[config.mk]
export PLATFORM = asap7
export DESIGN_NAME = fx_bus_arb_flat
export DESIGN_NICKNAME = d
export VERILOG_FILES = /design/src/rtl/fx_bus_arb_if.sv /design/src/rtl/fx_bus_arb.sv /design/src/flat_wrapper.sv
export SDC_FILE = /design/constraint.sdc
export NUM_CORES = 1
export LEC_CHECK = 0
export ABC_AREA = 1
export BUFFER_PORTS_ARGS = -buffer_cell BUFx2_ASAP7_75t_R
export CORE_UTILIZATION = 55
export CORNER = TC
export CTS_BUF_LIST = BUFx2_ASAP7_75t_R BUFx4_ASAP7_75t_R BUFx8_ASAP7_75t_R
export DETAILED_ROUTE_END_ITERATION = 6
export PLACE_DENSITY = 0.82
export SYNTH_ARGS = -nofsm -noshare
export SYNTH_HDL_FRONTEND = slang
export SYNTH_SLANG_ARGS = --single-unit
[constraint.sdc]
# times in ps, capacitances in fF
create_clock -name clk_sys -period 318 [get_ports clk_sys]
set_clock_uncertainty 20 [all_clocks]
set_input_delay 63.6 -clock clk_sys [delete_from_list [all_inputs] [get_ports clk_sys]]
set_output_delay 63.6 -clock clk_sys [all_outputs]
set_load 2 [all_outputs]
[src/rtl/fx_bus_arb_if.sv]
// Per-master request/response channel between one fx bus master and fx_bus_arb.
interface fx_bus_arb_if #(
  parameter int unsigned LEN_W = 4
);
  logic             req;
  logic             we;
  logic [21:0]      addr;
  logic [LEN_W-1:0] len;
  logic [7:0]       wdata;
  logic             gnt;
  logic             wack;
  logic [7:0]       rdata;
  logic             rvalid;
  logic             done;

  modport master (
    output req, we, addr, len, wdata,
    input  gnt, wack, rdata, rvalid, done
  );

  modport slave (
    input  req, we, addr, len, wdata,
    output gnt, wack, rdata, rvalid, done
  );
endinterface

[src/rtl/fx_bus_arb.sv]
// Two-master round-robin arbiter and burst sequencer for the fx register bus.
// Each granted burst becomes per-byte fx_wr/fx_rd cycles with an auto-incrementing offset.
module fx_bus_arb #(
  parameter int unsigned LEN_W = 4
) (
  input  logic        clk_sys,
  input  logic        rst_n,
  fx_bus_arb_if.slave m0,
  fx_bus_arb_if.slave m1,
  output logic        fx_wr,
  output logic        fx_rd,
  output logic [21:0] fx_waddr,
  output logic [21:0] fx_raddr,
  output logic [7:0]  fx_data,
  input  logic [7:0]  fx_q,
  output logic        bus_busy
);

  typedef enum logic [1:0] {StIdle, StWr, StRd, StDrain} state_e;

  state_e           state_q, state_d;
  logic             owner_q, owner_d;
  logic             last_q, last_d;
  logic [21:0]      addr_q, addr_d;
  logic [LEN_W-1:0] cnt_q, cnt_d;
  logic [1:0]       gnt_q, gnt_d;
  logic [1:0]       wack_q, wack_d;
  logic [1:0]       rvalid_q, rvalid_d;
  logic [1:0]       done_q, done_d;
  logic [7:0]       rdata0_q, rdata0_d;
  logic [7:0]       rdata1_q, rdata1_d;
  logic             fx_wr_q, fx_wr_d;
  logic             fx_rd_q, fx_rd_d;
  logic [21:0]      fx_waddr_q, fx_waddr_d;
  logic [21:0]      fx_raddr_q, fx_raddr_d;
  logic [7:0]       fx_data_q, fx_data_d;
  logic             rd_last_q, rd_last_d;
  logic             rd_dly_q, rd_last_dly_q;
  logic             busy_q;

  logic             win;
  logic [7:0]       wdata_sel;
  logic [21:0]      addr_inc;

  // On contention the master not granted last wins; last_q resets to m1 so m0 wins first.
  assign win       = (m0.req && m1.req) ? ~last_q : m1.req;
  assign wdata_sel = owner_q ? m1.wdata : m0.wdata;
  assign addr_inc  = {addr_q[21:16], addr_q[15:0] + 16'd1};

  always_comb begin
    state_d    = state_q;
    owner_d    = owner_q;
    last_d     = last_q;
    addr_d     = addr_q;
    cnt_d      = cnt_q;
    gnt_d      = '0;
    wack_d     = '0;
    rvalid_d   = '0;
    done_d     = '0;
    rdata0_d   = rdata0_q;
    rdata1_d   = rdata1_q;
    fx_wr_d    = 1'b0;
    fx_rd_d    = 1'b0;
    fx_waddr_d = fx_waddr_q;
    fx_raddr_d = fx_raddr_q;
    fx_data_d  = fx_data_q;
    rd_last_d  = 1'b0;

    unique case (state_q)
      StIdle: begin
        if (m0.req || m1.req) begin
          owner_d     = win;
          last_d      = win;
          addr_d      = win ? m1.addr : m0.addr;
          cnt_d       = win ? m1.len : m0.len;
          gnt_d[win]  = 1'b1;
          if (win ? m1.we : m0.we) begin
            wack_d[win] = 1'b1;
            state_d     = StWr;
          end else begin
            state_d     = StRd;
          end
        end
      end
      StWr: begin
        fx_wr_d    = 1'b1;
        fx_waddr_d = addr_q;
        fx_data_d  = wdata_sel;
        addr_d     = addr_inc;
        cnt_d      = cnt_q - LEN_W'(1);
        if (cnt_q == '0) begin
          done_d[owner_q] = 1'b1;
          state_d         = StDrain;
        end else begin
          wack_d[owner_q] = 1'b1;
        end
      end
      StRd: begin
        fx_rd_d    = 1'b1;
        fx_raddr_d = addr_q;
        addr_d     = addr_inc;
        cnt_d      = cnt_q - LEN_W'(1);
        if (cnt_q == '0) begin
          rd_last_d = 1'b1;
          state_d   = StDrain;
        end
      end
      StDrain: begin
        // Leave once the done pulse is on the outputs.
        if (done_q != '0) state_d = StIdle;
      end
      default: state_d = StIdle;
    endcase

    // Slaves answer one cycle after fx_rd; capture that reply for the owner.
    if (rd_dly_q) begin
      rvalid_d[owner_q] = 1'b1;
      if (rd_last_dly_q) done_d[owner_q] = 1'b1;
      if (owner_q) rdata1_d = fx_q;
      else         rdata0_d = fx_q;
    end
  end

  always_ff @(posedge clk_sys or negedge rst_n) begin
    if (!rst_n) begin
      state_q       <= StIdle;
      owner_q       <= 1'b0;
      last_q        <= 1'b1;
      addr_q        <= '0;
      cnt_q         <= '0;
      gnt_q         <= '0;
      wack_q        <= '0;
      rvalid_q      <= '0;
      done_q        <= '0;
      rdata0_q      <= '0;
      rdata1_q      <= '0;
      fx_wr_q       <= 1'b0;
      fx_rd_q       <= 1'b0;
      fx_waddr_q    <= '0;
      fx_raddr_q    <= '0;
      fx_data_q     <= '0;
      rd_last_q     <= 1'b0;
      rd_dly_q      <= 1'b0;
      rd_last_dly_q <= 1'b0;
      busy_q        <= 1'b0;
    end else begin
      state_q       <= state_d;
      owner_q       <= owner_d;
      last_q        <= last_d;
      addr_q        <= addr_d;
      cnt_q         <= cnt_d;
      gnt_q         <= gnt_d;
      wack_q        <= wack_d;
      rvalid_q      <= rvalid_d;
      done_q        <= done_d;
      rdata0_q      <= rdata0_d;
      rdata1_q      <= rdata1_d;
      fx_wr_q       <= fx_wr_d;
      fx_rd_q       <= fx_rd_d;
      fx_waddr_q    <= fx_waddr_d;
      fx_raddr_q    <= fx_raddr_d;
      fx_data_q     <= fx_data_d;
      rd_last_q     <= rd_last_d;
      rd_dly_q      <= fx_rd_q;
      rd_last_dly_q <= rd_last_q;
      busy_q        <= (state_d != StIdle);
    end
  end

  assign m0.gnt    = gnt_q[0];
  assign m1.gnt    = gnt_q[1];
  assign m0.wack   = wack_q[0];
  assign m1.wack   = wack_q[1];
  assign m0.rvalid = rvalid_q[0];
  assign m1.rvalid = rvalid_q[1];
  assign m0.done   = done_q[0];
  assign m1.done   = done_q[1];
  assign m0.rdata  = rdata0_q;
  assign m1.rdata  = rdata1_q;
  assign fx_wr     = fx_wr_q;
  assign fx_rd     = fx_rd_q;
  assign fx_waddr  = fx_waddr_q;
  assign fx_raddr  = fx_raddr_q;
  assign fx_data   = fx_data_q;
  assign bus_busy  = busy_q;

endmodule

[src/flat_wrapper.sv]
// flat-port wrapper written by rule: the top's interface ports become plain ports
module fx_bus_arb_flat 
#(
  parameter int unsigned LEN_W = 4
)
  (clk_sys, rst_n, fx_wr, fx_rd, fx_waddr, fx_raddr, fx_data, fx_q, bus_busy, m0_req, m0_we, m0_addr, m0_len, m0_wdata, m0_gnt, m0_wack, m0_rdata, m0_rvalid, m0_done, m1_req, m1_we, m1_addr, m1_len, m1_wdata, m1_gnt, m1_wack, m1_rdata, m1_rvalid, m1_done);
  fx_bus_arb_if #(.LEN_W(LEN_W)) m0_i ();
  fx_bus_arb_if #(.LEN_W(LEN_W)) m1_i ();
  input  logic clk_sys;
  input  logic rst_n;
  output logic fx_wr;
  output logic fx_rd;
  output logic [21:0] fx_waddr;
  output logic [21:0] fx_raddr;
  output logic [7:0] fx_data;
  input  logic [7:0] fx_q;
  output logic bus_busy;
  input wire logic [$bits(m0_i.req)-1:0] m0_req;
  input wire logic [$bits(m0_i.we)-1:0] m0_we;
  input wire logic [$bits(m0_i.addr)-1:0] m0_addr;
  input wire logic [$bits(m0_i.len)-1:0] m0_len;
  input wire logic [$bits(m0_i.wdata)-1:0] m0_wdata;
  output wire logic [$bits(m0_i.gnt)-1:0] m0_gnt;
  output wire logic [$bits(m0_i.wack)-1:0] m0_wack;
  output wire logic [$bits(m0_i.rdata)-1:0] m0_rdata;
  output wire logic [$bits(m0_i.rvalid)-1:0] m0_rvalid;
  output wire logic [$bits(m0_i.done)-1:0] m0_done;
  input wire logic [$bits(m1_i.req)-1:0] m1_req;
  input wire logic [$bits(m1_i.we)-1:0] m1_we;
  input wire logic [$bits(m1_i.addr)-1:0] m1_addr;
  input wire logic [$bits(m1_i.len)-1:0] m1_len;
  input wire logic [$bits(m1_i.wdata)-1:0] m1_wdata;
  output wire logic [$bits(m1_i.gnt)-1:0] m1_gnt;
  output wire logic [$bits(m1_i.wack)-1:0] m1_wack;
  output wire logic [$bits(m1_i.rdata)-1:0] m1_rdata;
  output wire logic [$bits(m1_i.rvalid)-1:0] m1_rvalid;
  output wire logic [$bits(m1_i.done)-1:0] m1_done;
  assign m0_i.req = m0_req;
  assign m0_i.we = m0_we;
  assign m0_i.addr = m0_addr;
  assign m0_i.len = m0_len;
  assign m0_i.wdata = m0_wdata;
  assign m0_gnt = m0_i.gnt;
  assign m0_wack = m0_i.wack;
  assign m0_rdata = m0_i.rdata;
  assign m0_rvalid = m0_i.rvalid;
  assign m0_done = m0_i.done;
  assign m1_i.req = m1_req;
  assign m1_i.we = m1_we;
  assign m1_i.addr = m1_addr;
  assign m1_i.len = m1_len;
  assign m1_i.wdata = m1_wdata;
  assign m1_gnt = m1_i.gnt;
  assign m1_wack = m1_i.wack;
  assign m1_rdata = m1_i.rdata;
  assign m1_rvalid = m1_i.rvalid;
  assign m1_done = m1_i.done;
  fx_bus_arb #(.LEN_W(LEN_W)) u_core (.clk_sys(clk_sys), .rst_n(rst_n), .m0(m0_i), .m1(m1_i), .fx_wr(fx_wr), .fx_rd(fx_rd), .fx_waddr(fx_waddr), .fx_raddr(fx_raddr), .fx_data(fx_data), .fx_q(fx_q), .bus_busy(bus_busy));
endmodule
==> impl_metrics.xml, run 1 <==
<?xml version="1.0" encoding="UTF-8"?>
<metrics>
  <group name="run_status">
    <metric name="outcome" unit="">finished, final reports clean</metric>
  </group>
  <group name="grt">
    <metric name="first_global_vias" unit="">6210</metric>
    <metric name="grt_max_degree" unit="">57</metric>
    <metric name="global_route_wire_length_before_repair" unit="um">2918</metric>
    <metric name="grtUsageTotal" unit="%">10.77</metric>
    <metric name="overflow_after_grt" unit="">0</metric>
  </group>
  <group name="detailed_routing">
    <metric name="detailroute.via_count" unit="">6341</metric>
    <metric name="drt_first_pass_iters" unit="">4</metric>
    <metric name="wirelength_m2" unit="um">590</metric>
    <metric name="route.m4.wl" unit="um">212</metric>
    <metric name="vias_per_cell" unit="">6.297</metric>
    <metric name="drt-wirelength-per-cell" unit="um">1.787</metric>
    <metric name="routed.top_layer" unit="">M5</metric>
    <metric name="antenna_nets_post_route" unit="">0</metric>
    <metric name="first_iter_violations" unit="">108</metric>
    <metric name="routed_wl" unit="um">1800</metric>
    <metric name="m3_wire_length" unit="um">892</metric>
    <metric name="route.detailed.drc" unit="">0</metric>
  </group>
  <group name="die">
    <metric name="rows" unit="">45</metric>
    <metric name="initial_core_util" unit="%">56.65</metric>
    <metric name="ios" unit="">161</metric>
    <metric name="die_w" unit="um">14.44</metric>
    <metric name="die_h" unit="um">14.44</metric>
    <metric name="floorplan.die_area" unit="um^2">208.5</metric>
    <metric name="core_area" unit="um^2">150.2</metric>
  </group>
  <group name="min_path">
    <metric name="hold_start" unit="">fx_q[6]</metric>
    <metric name="worstHoldEndpoint" unit="">u_core.m1.rdata[6]</metric>
    <metric name="hold_path.class" unit="">in -&gt; reg</metric>
    <metric name="hold_path_depth" unit="">3</metric>
  </group>
  <group name="clock_network">
    <metric name="cts_tree" unit="">built</metric>
    <metric name="insertion_delay" unit="ps">68</metric>
    <metric name="cts_sinks" unit="">112</metric>
    <metric name="clock_tree.buffer_depth" unit="">2</metric>
    <metric name="cts_made_buffers" unit="">9</metric>
    <metric name="post-cts-setup-buffer-count" unit="">0</metric>
    <metric name="clock_tree.root_cell" unit="">BUFx4_ASAP7_75t_R</metric>
    <metric name="cts-htree-levels" unit="">3</metric>
    <metric name="clkTransAtPathRegs" unit="ps">33</metric>
  </group>
  <group name="timing">
    <metric name="max_clock_freq" unit="MHz">3294</metric>
    <metric name="report.final.slew_viol_count" unit="">0</metric>
    <metric name="relSlewSlack" unit="%">52.51</metric>
    <metric name="fin_ws" unit="ps">14.41</metric>
    <metric name="final_period_minus_worst_setup_slack" unit="ps">303.6</metric>
    <metric name="grt_setup_unrepaired" unit="">false</metric>
    <metric name="timing_hold_violations_final" unit="">0</metric>
    <metric name="setup_violations" unit="">0</metric>
    <metric name="tightestPinTransition" unit="ps">152.0</metric>
    <metric name="finalSetupTns" unit="ps">0</metric>
    <metric name="min_period_over_period" unit="%">95.47</metric>
  </group>
  <group name="layout">
    <metric name="nets" unit="">995</metric>
    <metric name="final_layout_size_suffix_gt1_share" unit="%">33.37</metric>
    <metric name="stdcell_area" unit="um^2">107.4</metric>
    <metric name="count_of_antenna_diodes_in_the_layout" unit="">0</metric>
    <metric name="fillers" unit="">773</metric>
    <metric name="finish.utilization" unit="%">71.51</metric>
    <metric name="area_growth" unit="%">26.22</metric>
  </group>
  <group name="logic_synthesis">
    <metric name="synthesis.area_per_instance" unit="um^2">0.1407</metric>
    <metric name="yosys_register_bits" unit="">112</metric>
    <metric name="ys_seq_area_share" unit="%">49.88</metric>
    <metric name="post_synth_num_cell_types" unit="">33</metric>
    <metric name="post_synthesis_cells" unit="">605</metric>
    <metric name="yosysWarningCount" unit="">1</metric>
    <metric name="mappedNetlistArea" unit="um^2">85.12</metric>
  </group>
  <group name="critical_path">
    <metric name="r2r_setup_slack" unit="ps">14</metric>
    <metric name="r2r_start" unit="">u_core.state_q[0]</metric>
    <metric name="critical_path.max_fanout" unit="">56</metric>
    <metric name="critical_path.startpoint_type" unit="">flip-flop</metric>
    <metric name="critical_path_class" unit="">reg -&gt; reg</metric>
    <metric name="crit_arrival" unit="ps">335</metric>
    <metric name="worstSetupEndpointType" unit="">flip-flop</metric>
    <metric name="worstRegToRegCells" unit="">7</metric>
    <metric name="required" unit="ps">349</metric>
    <metric name="worst_r2r_endpoint" unit="">u_core.fx_data[5]</metric>
  </group>
  <group name="placed_design">
    <metric name="gp_congestion" unit="">0.5785</metric>
    <metric name="hpwl" unit="um">1357</metric>
    <metric name="worst_setup_slack_post_dpl" unit="ps">24.55</metric>
    <metric name="buffer_ports.inserted" unit="">160</metric>
    <metric name="place_area" unit="um^2">102.8</metric>
  </group>
  <group name="pwr">
    <metric name="ir_drop" unit="uV">6330</metric>
    <metric name="power.static_leakage" unit="nW">67.84</metric>
    <metric name="power-per-cell-area" unit="nW/um^2">22080</metric>
    <metric name="totalPowerFinal" unit="mW">2.372</metric>
  </group>
  <group name="run">
    <metric name="max_cap_viol_count" unit="">0</metric>
  </group>
</metrics>
[cells by family (layout without fill, tap and decap cells)]
group	Yosys count	in the layout	share of synthesized area (%)
XOR/XNOR	2	2	0.3768
other	1	112	0.05139
AO/OA/AOI/OAI	171	171	21.14
buffers and inverters	144	345	9.798
AND/OR/NAND/NOR	175	175	18.76
flip-flops	112	112	49.88
[area by class of cell]
| type | count | area (um^2) | area share, % |
|---|---|---|---|
| Inverter | 108 | 4.797 | 4.465 |
| Tie cell | 112 | 4.899 | 4.560 |
| Sequential cell | 112 | 42.46 | 39.52 |
| Multi-Input combinational cell | 348 | 34.28 | 31.90 |
| Clock inverter | 5 | 0.4082 | 0.3800 |
| Tap cell | 90 | 2.624 | 2.443 |
| Clock buffer | 10 | 0.9914 | 0.9228 |
| Timing Repair Buffer | 222 | 16.99 | 15.81 |
[cell usage after synthesis]
cell	instances	area, um^2
NOR2x2_ASAP7_75t_R	3	0.4374
BUFx4f_ASAP7_75t_R	3	0.3499
NAND2x2_ASAP7_75t_R	4	0.5832
INVx4_ASAP7_75t_R	1	0.08748
AND2x2_ASAP7_75t_R	44	3.849
BUFx12f_ASAP7_75t_R	2	0.5249
AND3x1_ASAP7_75t_R	1	0.08748
DFFASRHQNx1_ASAP7_75t_R	112	42.46
AO21x1_ASAP7_75t_R	80	6.998
BUFx2_ASAP7_75t_R	19	1.385
OR4x1_ASAP7_75t_R	1	0.1021
OR2x2_ASAP7_75t_R	2	0.1750
XNOR2x2_ASAP7_75t_R	1	0.1604
AO32x1_ASAP7_75t_R	4	0.4666
BUFx6f_ASAP7_75t_R	4	0.5832
INVx1_ASAP7_75t_R	106	4.636
NAND3x1_ASAP7_75t_R	3	0.4811
XOR2x2_ASAP7_75t_R	1	0.1604
BUFx3_ASAP7_75t_R	8	0.6998
NAND2x1_ASAP7_75t_R	20	1.750
INVx3_ASAP7_75t_R	1	0.07290
OAI22x1_ASAP7_75t_R	6	0.8748
OAI21x1_ASAP7_75t_R	27	3.149
AND4x1_ASAP7_75t_R	1	0.1021
NOR2x1_ASAP7_75t_R	91	7.961
AO21x2_ASAP7_75t_R	1	0.1021
AO221x1_ASAP7_75t_R	8	1.166
AOI21x1_ASAP7_75t_R	30	3.499
OA211x2_ASAP7_75t_R	2	0.2333
TIEHIx1_ASAP7_75t_R	1	0.04374
OR3x1_ASAP7_75t_R	5	0.4374
AOI22x1_ASAP7_75t_R	4	0.5832
OA21x2_ASAP7_75t_R	9	0.9185
[per-layer routing]
metal  vias up  track usage, %
M7           -               0
M6           0               0
M5           0           4.637
M4         112           2.961
M3         485           21.75
M2        3348           23.68
M1        2396               -
[report_power, final]
group	internal, mW	switching, mW
clock network	0.0618	0.135
logic	0.599	0.750
registers	0.688	0.138
[cells in the final DEF, fill, tap and decap left out, types with 8 or more instances in the layout]
cell,n
BUFx2_ASAP7_75t_R,204
DFFASRHQNx1_ASAP7_75t_R,112
TIEHIx1_ASAP7_75t_R,112
INVx1_ASAP7_75t_R,106
NOR2x1_ASAP7_75t_R,91
AO21x1_ASAP7_75t_R,80
AND2x2_ASAP7_75t_R,44
AOI21x1_ASAP7_75t_R,30
OAI21x1_ASAP7_75t_R,27
NAND2x1_ASAP7_75t_R,20
BUFx3_ASAP7_75t_R,11
OA21x2_ASAP7_75t_R,9
BUFx4_ASAP7_75t_R,9
AO221x1_ASAP7_75t_R,8
[state kept, by name, indices dropped and copies added (netlist names), 4 cells and up]
register and count:
u_core.fx_waddr 22, u_core.addr_q 22, u_core.m1.rdata 8, u_core.m0.rdata 8, u_core.cnt_q 4, u_core.fx_data 8
u_core.fx_raddr 22
[repair_timing]
| item | CTS | global route |
|---|---|---|
| resized for setup | 0 | 0 |
| hold buffers | 43 | 1 |
| endpoints found under the hold margin | 70 | 1 |
| setup endpoints to repair | 0 | 0 |
[worst max-delay path: stages, from the launching register on]
cell                     delay (ps)
DFFASRHQNx1_ASAP7_75t_R          74
BUFx3_ASAP7_75t_R                30
INVx1_ASAP7_75t_R                11
NAND2x1_ASAP7_75t_R              13
BUFx10_ASAP7_75t_R               29
NOR2x1_ASAP7_75t_R               45
AO221x1_ASAP7_75t_R              37
BUFx2_ASAP7_75t_R                20
[worst max-delay path by stage]
stage | from | to | cells after the start
after floorplan | u_core.state_q[1] | u_core.addr_q[18] | 8
after global placement | m1_req | u_core.addr_q[7] | 7
after detailed placement | m1_req | u_core.addr_q[7] | 7
after CTS | u_core.state_q[0] | u_core.fx_data[5] | 7
after global routing | u_core.state_q[0] | u_core.fx_data[5] | 7
final | u_core.state_q[0] | u_core.fx_data[5] | 7
[per-stage QoR]
stage / hold WS, ps / std cells
after floorplan: 16.93 / 716
after global placement: 27.02 / 948
after detailed placement: 28.58 / 948
after CTS: 2.458 / 1006
after global routing: 4.678 / 1007
final: 8.671 / 1007
(Power assumes the default switching activity.)
==> inputs of run 2 (changes only) <==
--- a/config.mk
+++ b/config.mk
@@ -7,10 +7,12 @@
 export LEC_CHECK = 0
 export ABC_AREA = 1
 export BUFFER_PORTS_ARGS = -buffer_cell BUFx2_ASAP7_75t_R
+export CORE_MARGIN = 2.5
 export CORE_UTILIZATION = 55
 export CORNER = TC
 export CTS_BUF_LIST = BUFx2_ASAP7_75t_R BUFx4_ASAP7_75t_R BUFx8_ASAP7_75t_R
 export DETAILED_ROUTE_END_ITERATION = 6
+export GPL_TIMING_DRIVEN = 0
 export PLACE_DENSITY = 0.82
 export SYNTH_ARGS = -nofsm -noshare
 export SYNTH_HDL_FRONTEND = slang
==> impl_metrics.xml, run 2 (synthesis results as in run 1) <==
<?xml version="1.0" encoding="UTF-8"?>
<metrics>
  <group name="die">
    <metric name="rows" unit="">45</metric>
    <metric name="die_w" unit="um">17.44</metric>
    <metric name="initial_core_util" unit="%">56.65</metric>
    <metric name="die_h" unit="um">17.44</metric>
    <metric name="floorplan.die_area" unit="um^2">304.2</metric>
    <metric name="core_area" unit="um^2">150.2</metric>
    <metric name="ios" unit="">161</metric>
  </group>
  <group name="pwr">
    <metric name="ir_drop" unit="uV">5656</metric>
    <metric name="power.static_leakage" unit="nW">71.76</metric>
    <metric name="clkPwrFrac" unit="%">8.9</metric>
    <metric name="net-switching-power" unit="mW">1.079</metric>
    <metric name="power.internal" unit="mW">1.416</metric>
    <metric name="power-per-cell-area" unit="nW/um^2">22530</metric>
    <metric name="power.share.combinational" unit="%">58.7</metric>
    <metric name="totalPowerFinal" unit="mW">2.495</metric>
    <metric name="seq_power_share" unit="%">32.4</metric>
    <metric name="sw_frac_of_total" unit="%">43.26</metric>
  </group>
  <group name="layout">
    <metric name="layout.cells.most_common_list" unit="">BUFx2_ASAP7_75t_R (223), DFFASRHQNx1_ASAP7_75t_R (112), TIEHIx1_ASAP7_75t_R (112)</metric>
    <metric name="nets" unit="">1018</metric>
    <metric name="leading_cell_type_in_the_layout_fill_and_taps_excluded" unit="">BUFx2_ASAP7_75t_R</metric>
    <metric name="count_of_antenna_diodes_in_the_layout" unit="">0</metric>
    <metric name="stdcell_area" unit="um^2">110.7</metric>
    <metric name="final_layout_size_suffix_gt1_share" unit="%">35.07</metric>
    <metric name="fillers" unit="">761</metric>
    <metric name="area_growth" unit="%">30.10</metric>
  </group>
  <group name="run_status">
    <metric name="outcome" unit="">finished, final reports clean</metric>
  </group>
  <group name="timing">
    <metric name="finalSetupTns" unit="ps">0</metric>
    <metric name="setup_violations" unit="">0</metric>
    <metric name="report.final.slew_viol_count" unit="">0</metric>
    <metric name="grt_setup_unrepaired" unit="">false</metric>
    <metric name="final_period_minus_worst_setup_slack" unit="ps">309.8</metric>
    <metric name="max_clock_freq" unit="MHz">3228</metric>
    <metric name="timing_hold_violations_final" unit="">0</metric>
    <metric name="hold_slack_final" unit="ps">6.087</metric>
    <metric name="tightestPinTransition" unit="ps">116.1</metric>
    <metric name="min_period_over_period" unit="%">97.42</metric>
    <metric name="relSlewSlack" unit="%">63.72</metric>
  </group>
  <group name="grt">
    <metric name="grtUsageTotal" unit="%">8.697</metric>
    <metric name="overflow_after_grt" unit="">0</metric>
    <metric name="global_route_wire_length_before_repair" unit="um">3333</metric>
    <metric name="first_global_vias" unit="">6240</metric>
    <metric name="grt_max_degree" unit="">49</metric>
  </group>
  <group name="clock_network">
    <metric name="clock_tree.root_cell" unit="">BUFx4_ASAP7_75t_R</metric>
    <metric name="cts-htree-levels" unit="">3</metric>
    <metric name="clkTransAtPathRegs" unit="ps">34</metric>
    <metric name="cts_resized" unit="">0</metric>
    <metric name="cts_tree" unit="">built</metric>
    <metric name="cts_sinks" unit="">112</metric>
    <metric name="insertion_delay" unit="ps">70</metric>
    <metric name="cts_made_buffers" unit="">9</metric>
    <metric name="clock_tree.buffer_depth" unit="">2</metric>
  </group>
  <group name="detailed_routing">
    <metric name="wirelength_m2" unit="um">690</metric>
    <metric name="drt_first_pass_iters" unit="">4</metric>
    <metric name="first_iter_violations" unit="">143</metric>
    <metric name="route.m4.wl" unit="um">277</metric>
    <metric name="routed_wl" unit="um">2186</metric>
    <metric name="detailroute.via_count" unit="">6494</metric>
    <metric name="drt-wirelength-per-cell" unit="um">2.120</metric>
    <metric name="route.detailed.drc" unit="">0</metric>
    <metric name="m3_wire_length" unit="um">1043</metric>
    <metric name="vias_per_cell" unit="">6.299</metric>
    <metric name="antenna_nets_post_route" unit="">0</metric>
  </group>
  <group name="run">
    <metric name="max_cap_viol_count" unit="">0</metric>
  </group>
  <group name="critical_path">
    <metric name="critical_path_class" unit="">reg -&gt; reg</metric>
    <metric name="critical_path.startpoint_type" unit="">flip-flop</metric>
    <metric name="required" unit="ps">351</metric>
    <metric name="critical_path.max_fanout" unit="">10</metric>
    <metric name="crit_arrival" unit="ps">343</metric>
    <metric name="worstRegToRegCells" unit="">10</metric>
    <metric name="worstSetupEndpointType" unit="">flip-flop</metric>
  </group>
  <group name="placed_design">
    <metric name="buffer_ports.inserted" unit="">160</metric>
    <metric name="gp_congestion" unit="">0.5533</metric>
    <metric name="place_area" unit="um^2">105.0</metric>
    <metric name="hpwl" unit="um">1731</metric>
  </group>
  <group name="min_path">
    <metric name="hold_path_depth" unit="">4</metric>
    <metric name="hold_path.class" unit="">in -&gt; reg</metric>
  </group>
</metrics>
run 2: cell count changes in the layout (fill, tap and decap cells not counted), moves of 2 or more:
cell / change
BUFx3_ASAP7_75t_R: -2
BUFx12f_ASAP7_75t_R: +2
BUFx2_ASAP7_75t_R: +19
BUFx4f_ASAP7_75t_R: +3
run 2: stage by stage:
step / worst slack, ps / instances / utilization (%)
after floorplan: 50.05 / 716 / -
after CTS: 3.113 / 1028 / 73.46
after global routing: 0.9651 / 1031 / 73.70
after detailed placement: 23.79 / 968 / 69.91
final: 8.189 / 1031 / 73.70
after global placement: -47.81 / 966 / 69.39
run 2: area by class of cell:
cell class | count | area (um^2) | area share (%)
multi-input combinational | 348 | 34.28 | 30.95
buffer | 36 | 3.543 | 3.199
sequential | 112 | 42.46 | 38.34
tie | 112 | 4.899 | 4.424
clock buffer | 10 | 1.094 | 0.9875
inverter | 108 | 4.797 | 4.332
timing repair buffer | 209 | 16.01 | 14.46
clock inverter | 6 | 1.035 | 0.9348
tap | 90 | 2.624 | 2.370
run 2: power groups by stage:
stage / clock network [mW] / logic, mW / registers (mW)
final: 0.223 / 1.46 / 0.807
after global routing: 0.235 / 1.54 / 0.818
after CTS: 0.223 / 1.45 / 0.815
after detailed placement: 0 / 1.40 / 0.829
after global placement: 0 / 1.38 / 0.825
after floorplan: 0 / 1.10 / 0.810
run 2: layer usage:
metal	vias up	GRT usage [%]	share of wire [%]
M3	491	17.08	48
M5	0	4.518	8.0
M2	3449	17.13	32
M4	111	4.003	13
M1	2443	-	-
M7	-	0	0
M6	0	0	0
run 2: repair_timing:
item | CTS | global route
hold buffers | 44 | 1
setup endpoints to repair | 0 | 2
endpoints found under the hold margin | 61 | 3
setup buffers | 0 | 2
run 2: final timing paths:
kind | from | to | slack (ps)
min in group asynchronous | rst_n | u_core.fx_data[2] | 17
max in group asynchronous | rst_n | u_core.wack_q[1] | 200
hold reg to reg | u_core.rd_last_q | u_core.rd_last_dly_q | 27
setup / recovery | u_core.state_q[0] | u_core.addr_q[18] | 8
hold / removal | m1_len[0] | u_core.cnt_q[0] | 6
setup reg to reg | u_core.state_q[0] | u_core.addr_q[18] | 8
run 2: critical path, stage by stage (launching register included):
cell	delay, ps
DFFASRHQNx1_ASAP7_75t_R	65
BUFx6f_ASAP7_75t_R	23
NAND2x2_ASAP7_75t_R	10
BUFx4f_ASAP7_75t_R	27
INVx4_ASAP7_75t_R	19
OA21x2_ASAP7_75t_R	26
BUFx4f_ASAP7_75t_R	23
BUFx12f_ASAP7_75t_R	24
OAI21x1_ASAP7_75t_R	13
OAI22x1_ASAP7_75t_R	14
BUFx2_ASAP7_75t_R	22
==> inputs of run 3 (changes only) <==
--- a/config.mk
+++ b/config.mk
@@ -6,7 +6,7 @@
 export NUM_CORES = 1
 export LEC_CHECK = 0
 export ABC_AREA = 1
-export BUFFER_PORTS_ARGS = -buffer_cell BUFx2_ASAP7_75t_R
+export BUFFER_PORTS_ARGS = -buffer_cell BUFx4_ASAP7_75t_R
 export CORE_MARGIN = 2.5
 export CORE_UTILIZATION = 55
 export CORNER = TC
==> impl_metrics.xml, run 3 (synthesis results as in run 1) <==
<?xml version="1.0" encoding="UTF-8"?>
<metrics>
  <group name="run_status">
    <metric name="outcome" unit="">complete, but fails checks</metric>
    <metric name="violations" unit="">hold timing, slew limit</metric>
  </group>
  <group name="pwr">
    <metric name="net-switching-power" unit="mW">1.060</metric>
    <metric name="sw_frac_of_total" unit="%">41.58</metric>
    <metric name="power.static_leakage" unit="nW">78.14</metric>
    <metric name="power-per-cell-area" unit="nW/um^2">22510</metric>
    <metric name="power.internal" unit="mW">1.489</metric>
    <metric name="seq_power_share" unit="%">31.8</metric>
    <metric name="power.share.combinational" unit="%">60.0</metric>
    <metric name="ir_drop" unit="uV">5877</metric>
    <metric name="clkPwrFrac" unit="%">8.2</metric>
    <metric name="totalPowerFinal" unit="mW">2.549</metric>
  </group>
  <group name="detailed_routing">
    <metric name="vias_per_cell" unit="">6.371</metric>
    <metric name="drt_first_pass_iters" unit="">4</metric>
    <metric name="antenna_nets_post_route" unit="">0</metric>
    <metric name="route.m4.wl" unit="um">299</metric>
    <metric name="m3_wire_length" unit="um">1070</metric>
    <metric name="drt-wirelength-per-cell" unit="um">2.143</metric>
    <metric name="wirelength_m2" unit="um">662</metric>
    <metric name="routed_wl" unit="um">2182</metric>
    <metric name="detailroute.via_count" unit="">6486</metric>
    <metric name="first_iter_violations" unit="">205</metric>
    <metric name="route.detailed.drc" unit="">0</metric>
  </group>
  <group name="placed_design">
    <metric name="worst_setup_slack_post_dpl" unit="ps">23.29</metric>
    <metric name="hpwl" unit="um">1729</metric>
    <metric name="dp.cells" unit="">966</metric>
    <metric name="gp_congestion" unit="">0.5626</metric>
    <metric name="buffer_ports.inserted" unit="">160</metric>
  </group>
  <group name="critical_path">
    <metric name="critical_path.cell_chain" unit="">BUFx6f &gt; NAND2x2 &gt; BUFx4f &gt; INVx4 &gt; OA21x2 &gt; BUFx4f &gt; BUFx12f &gt; OAI21x1 &gt; OAI22x1 &gt; BUFx2</metric>
    <metric name="critical-path-top-delay-family" unit="">buffers and inverters</metric>
    <metric name="critPathSlowestCell" unit="">DFFASRHQNx1_ASAP7_75t_R</metric>
    <metric name="logic_depth_of_the_worst_setup_path_including_buffers" unit="">10</metric>
    <metric name="crit_arrival" unit="ps">339</metric>
    <metric name="critical_path.max_fanout" unit="">10</metric>
    <metric name="path_buf_inv" unit="">6</metric>
    <metric name="crit_start" unit="">u_core.state_q[1]</metric>
    <metric name="cpMostUsedCell" unit="">BUFx4f_ASAP7_75t_R</metric>
    <metric name="r2r_start" unit="">u_core.state_q[1]</metric>
    <metric name="critical_path.startpoint_type" unit="">flip-flop</metric>
    <metric name="timing.critical_path.slowest_cell_delay" unit="ps">63</metric>
    <metric name="worstRegToRegCells" unit="">10</metric>
    <metric name="critical_path_class" unit="">reg -&gt; reg</metric>
    <metric name="required" unit="ps">350</metric>
    <metric name="worstSetupEndpointType" unit="">flip-flop</metric>
  </group>
  <group name="layout">
    <metric name="layout.cells.non_filler" unit="">1018</metric>
    <metric name="nets" unit="">1005</metric>
    <metric name="finish.utilization" unit="%">75.36</metric>
    <metric name="area_growth" unit="%">33.02</metric>
    <metric name="final_layout_size_suffix_gt1_share" unit="%">34.16</metric>
    <metric name="count_of_antenna_diodes_in_the_layout" unit="">0</metric>
    <metric name="layout.cells.most_common_list" unit="">BUFx4_ASAP7_75t_R (169), DFFASRHQNx1_ASAP7_75t_R (112), TIEHIx1_ASAP7_75t_R (112)</metric>
    <metric name="leading_cell_type_in_the_layout_fill_and_taps_excluded" unit="">BUFx4_ASAP7_75t_R</metric>
    <metric name="fillers" unit="">724</metric>
  </group>
  <group name="timing">
    <metric name="final_period_minus_worst_setup_slack" unit="ps">307.5</metric>
    <metric name="relSlewSlack" unit="%">-8.674</metric>
    <metric name="grt_setup_unrepaired" unit="">false</metric>
    <metric name="tightestPinTransition" unit="ps">347.8</metric>
    <metric name="min_period_over_period" unit="%">96.69</metric>
    <metric name="hold_slack_final" unit="ps">-0.9875</metric>
    <metric name="finalSetupTns" unit="ps">0</metric>
    <metric name="setup_violations" unit="">0</metric>
    <metric name="timing_hold_violations_final" unit="">1</metric>
    <metric name="report.final.slew_viol_count" unit="">45</metric>
    <metric name="fin_ws" unit="ps">10.53</metric>
    <metric name="max_clock_freq" unit="MHz">3252</metric>
  </group>
  <group name="clock_network">
    <metric name="cts_sinks" unit="">112</metric>
    <metric name="cts_resized" unit="">0</metric>
    <metric name="cts_made_buffers" unit="">9</metric>
    <metric name="cts-htree-levels" unit="">3</metric>
    <metric name="insertion_delay" unit="ps">68</metric>
    <metric name="clock_tree.root_cell" unit="">BUFx4_ASAP7_75t_R</metric>
    <metric name="clkTransAtPathRegs" unit="ps">31</metric>
    <metric name="cts_tree" unit="">built</metric>
    <metric name="clock_tree.buffer_depth" unit="">2</metric>
  </group>
  <group name="die">
    <metric name="rows" unit="">45</metric>
    <metric name="core_area" unit="um^2">150.2</metric>
    <metric name="floorplan.die_area" unit="um^2">304.2</metric>
    <metric name="die_h" unit="um">17.44</metric>
    <metric name="die_w" unit="um">17.44</metric>
    <metric name="ios" unit="">161</metric>
    <metric name="initial_core_util" unit="%">56.65</metric>
  </group>
  <group name="grt">
    <metric name="first_global_vias" unit="">6147</metric>
    <metric name="global_route_wire_length_before_repair" unit="um">3328</metric>
    <metric name="overflow_after_grt" unit="">0</metric>
    <metric name="grtUsageTotal" unit="%">8.646</metric>
    <metric name="grt_max_degree" unit="">113</metric>
  </group>
  <group name="run">
    <metric name="max_cap_viol_count" unit="">0</metric>
  </group>
  <group name="min_path">
    <metric name="hold_path.class" unit="">in -&gt; async</metric>
  </group>
</metrics>
-- run 3: cell count changes in the layout (fill, tap and decap cells not counted) --
cell	change
BUFx16f_ASAP7_75t_R	-1
BUFx4_ASAP7_75t_R	+160
CKINVDCx6p67_ASAP7_75t_R	-1
BUFx6f_ASAP7_75t_R	-1
INVx5_ASAP7_75t_R	+1
INVx6_ASAP7_75t_R	-1
BUFx2_ASAP7_75t_R	-168
BUFx24_ASAP7_75t_R	-1
CKINVDCx5p33_ASAP7_75t_R	-1
-- run 3: area by class of cell --
class | instances | area, um^2 | area share (%)
Clock buffer | 12 | 1.239 | 1.095
Inverter | 108 | 4.797 | 4.236
Multi-Input combinational cell | 348 | 34.28 | 30.27
Clock inverter | 4 | 0.3499 | 0.3090
Tie cell | 112 | 4.899 | 4.327
Sequential cell | 112 | 42.46 | 37.50
Tap cell | 90 | 2.624 | 2.318
Timing Repair Buffer | 196 | 19.04 | 16.82
Buffer | 36 | 3.543 | 3.129
-- run 3: routing by layer --
metal | track usage, % | vias to the layer above | part of all wire (%)
M1 | - | 2417 | -
M2 | 16.91 | 3443 | 30
M3 | 17.36 | 508 | 49
M4 | 4.442 | 118 | 14
M5 | 3.667 | 0 | 6.9
M6 | 0 | 0 | 0
M7 | 0 | - | 0
-- run 3: power groups by stage --
stage          logic [mW]  clock network, mW  registers [mW]
2_1_floorplan        1.10                  0           0.810
3_3_place_gp         1.48                  0           0.824
3_5_place_dp         1.50                  0           0.829
4_1_cts              1.52              0.212           0.815
5_1_grt              1.60              0.222           0.820
6_report             1.53              0.210           0.811
-- run 3: per-stage QoR --
step                      hold WS [ps]  cell area (um^2)
after global placement           27.53             108.9
after CTS                      0.07695             112.2
final                          -0.9875             113.2
after floorplan                  16.93             89.97
after detailed placement         30.78             108.9
after global routing           0.03342             113.2
-- run 3: timing repair --
action,CTS,global route
setup endpoints to repair,0,3
setup buffers,0,2
endpoints found under the hold margin,26,10
hold buffers,23,11
-- run 3: worst paths after layout --
check / end / slack (ps)
setup / recovery: u_core.addr_q[21] / 11
hold / removal: u_core.fx_waddr[16] / -1
setup reg to reg: u_core.addr_q[21] / 11
hold reg to reg: u_core.rd_last_dly_q / 29
max in group asynchronous: u_core.last_q / 113
min in group clk_sys: u_core.fx_data[5] / 4
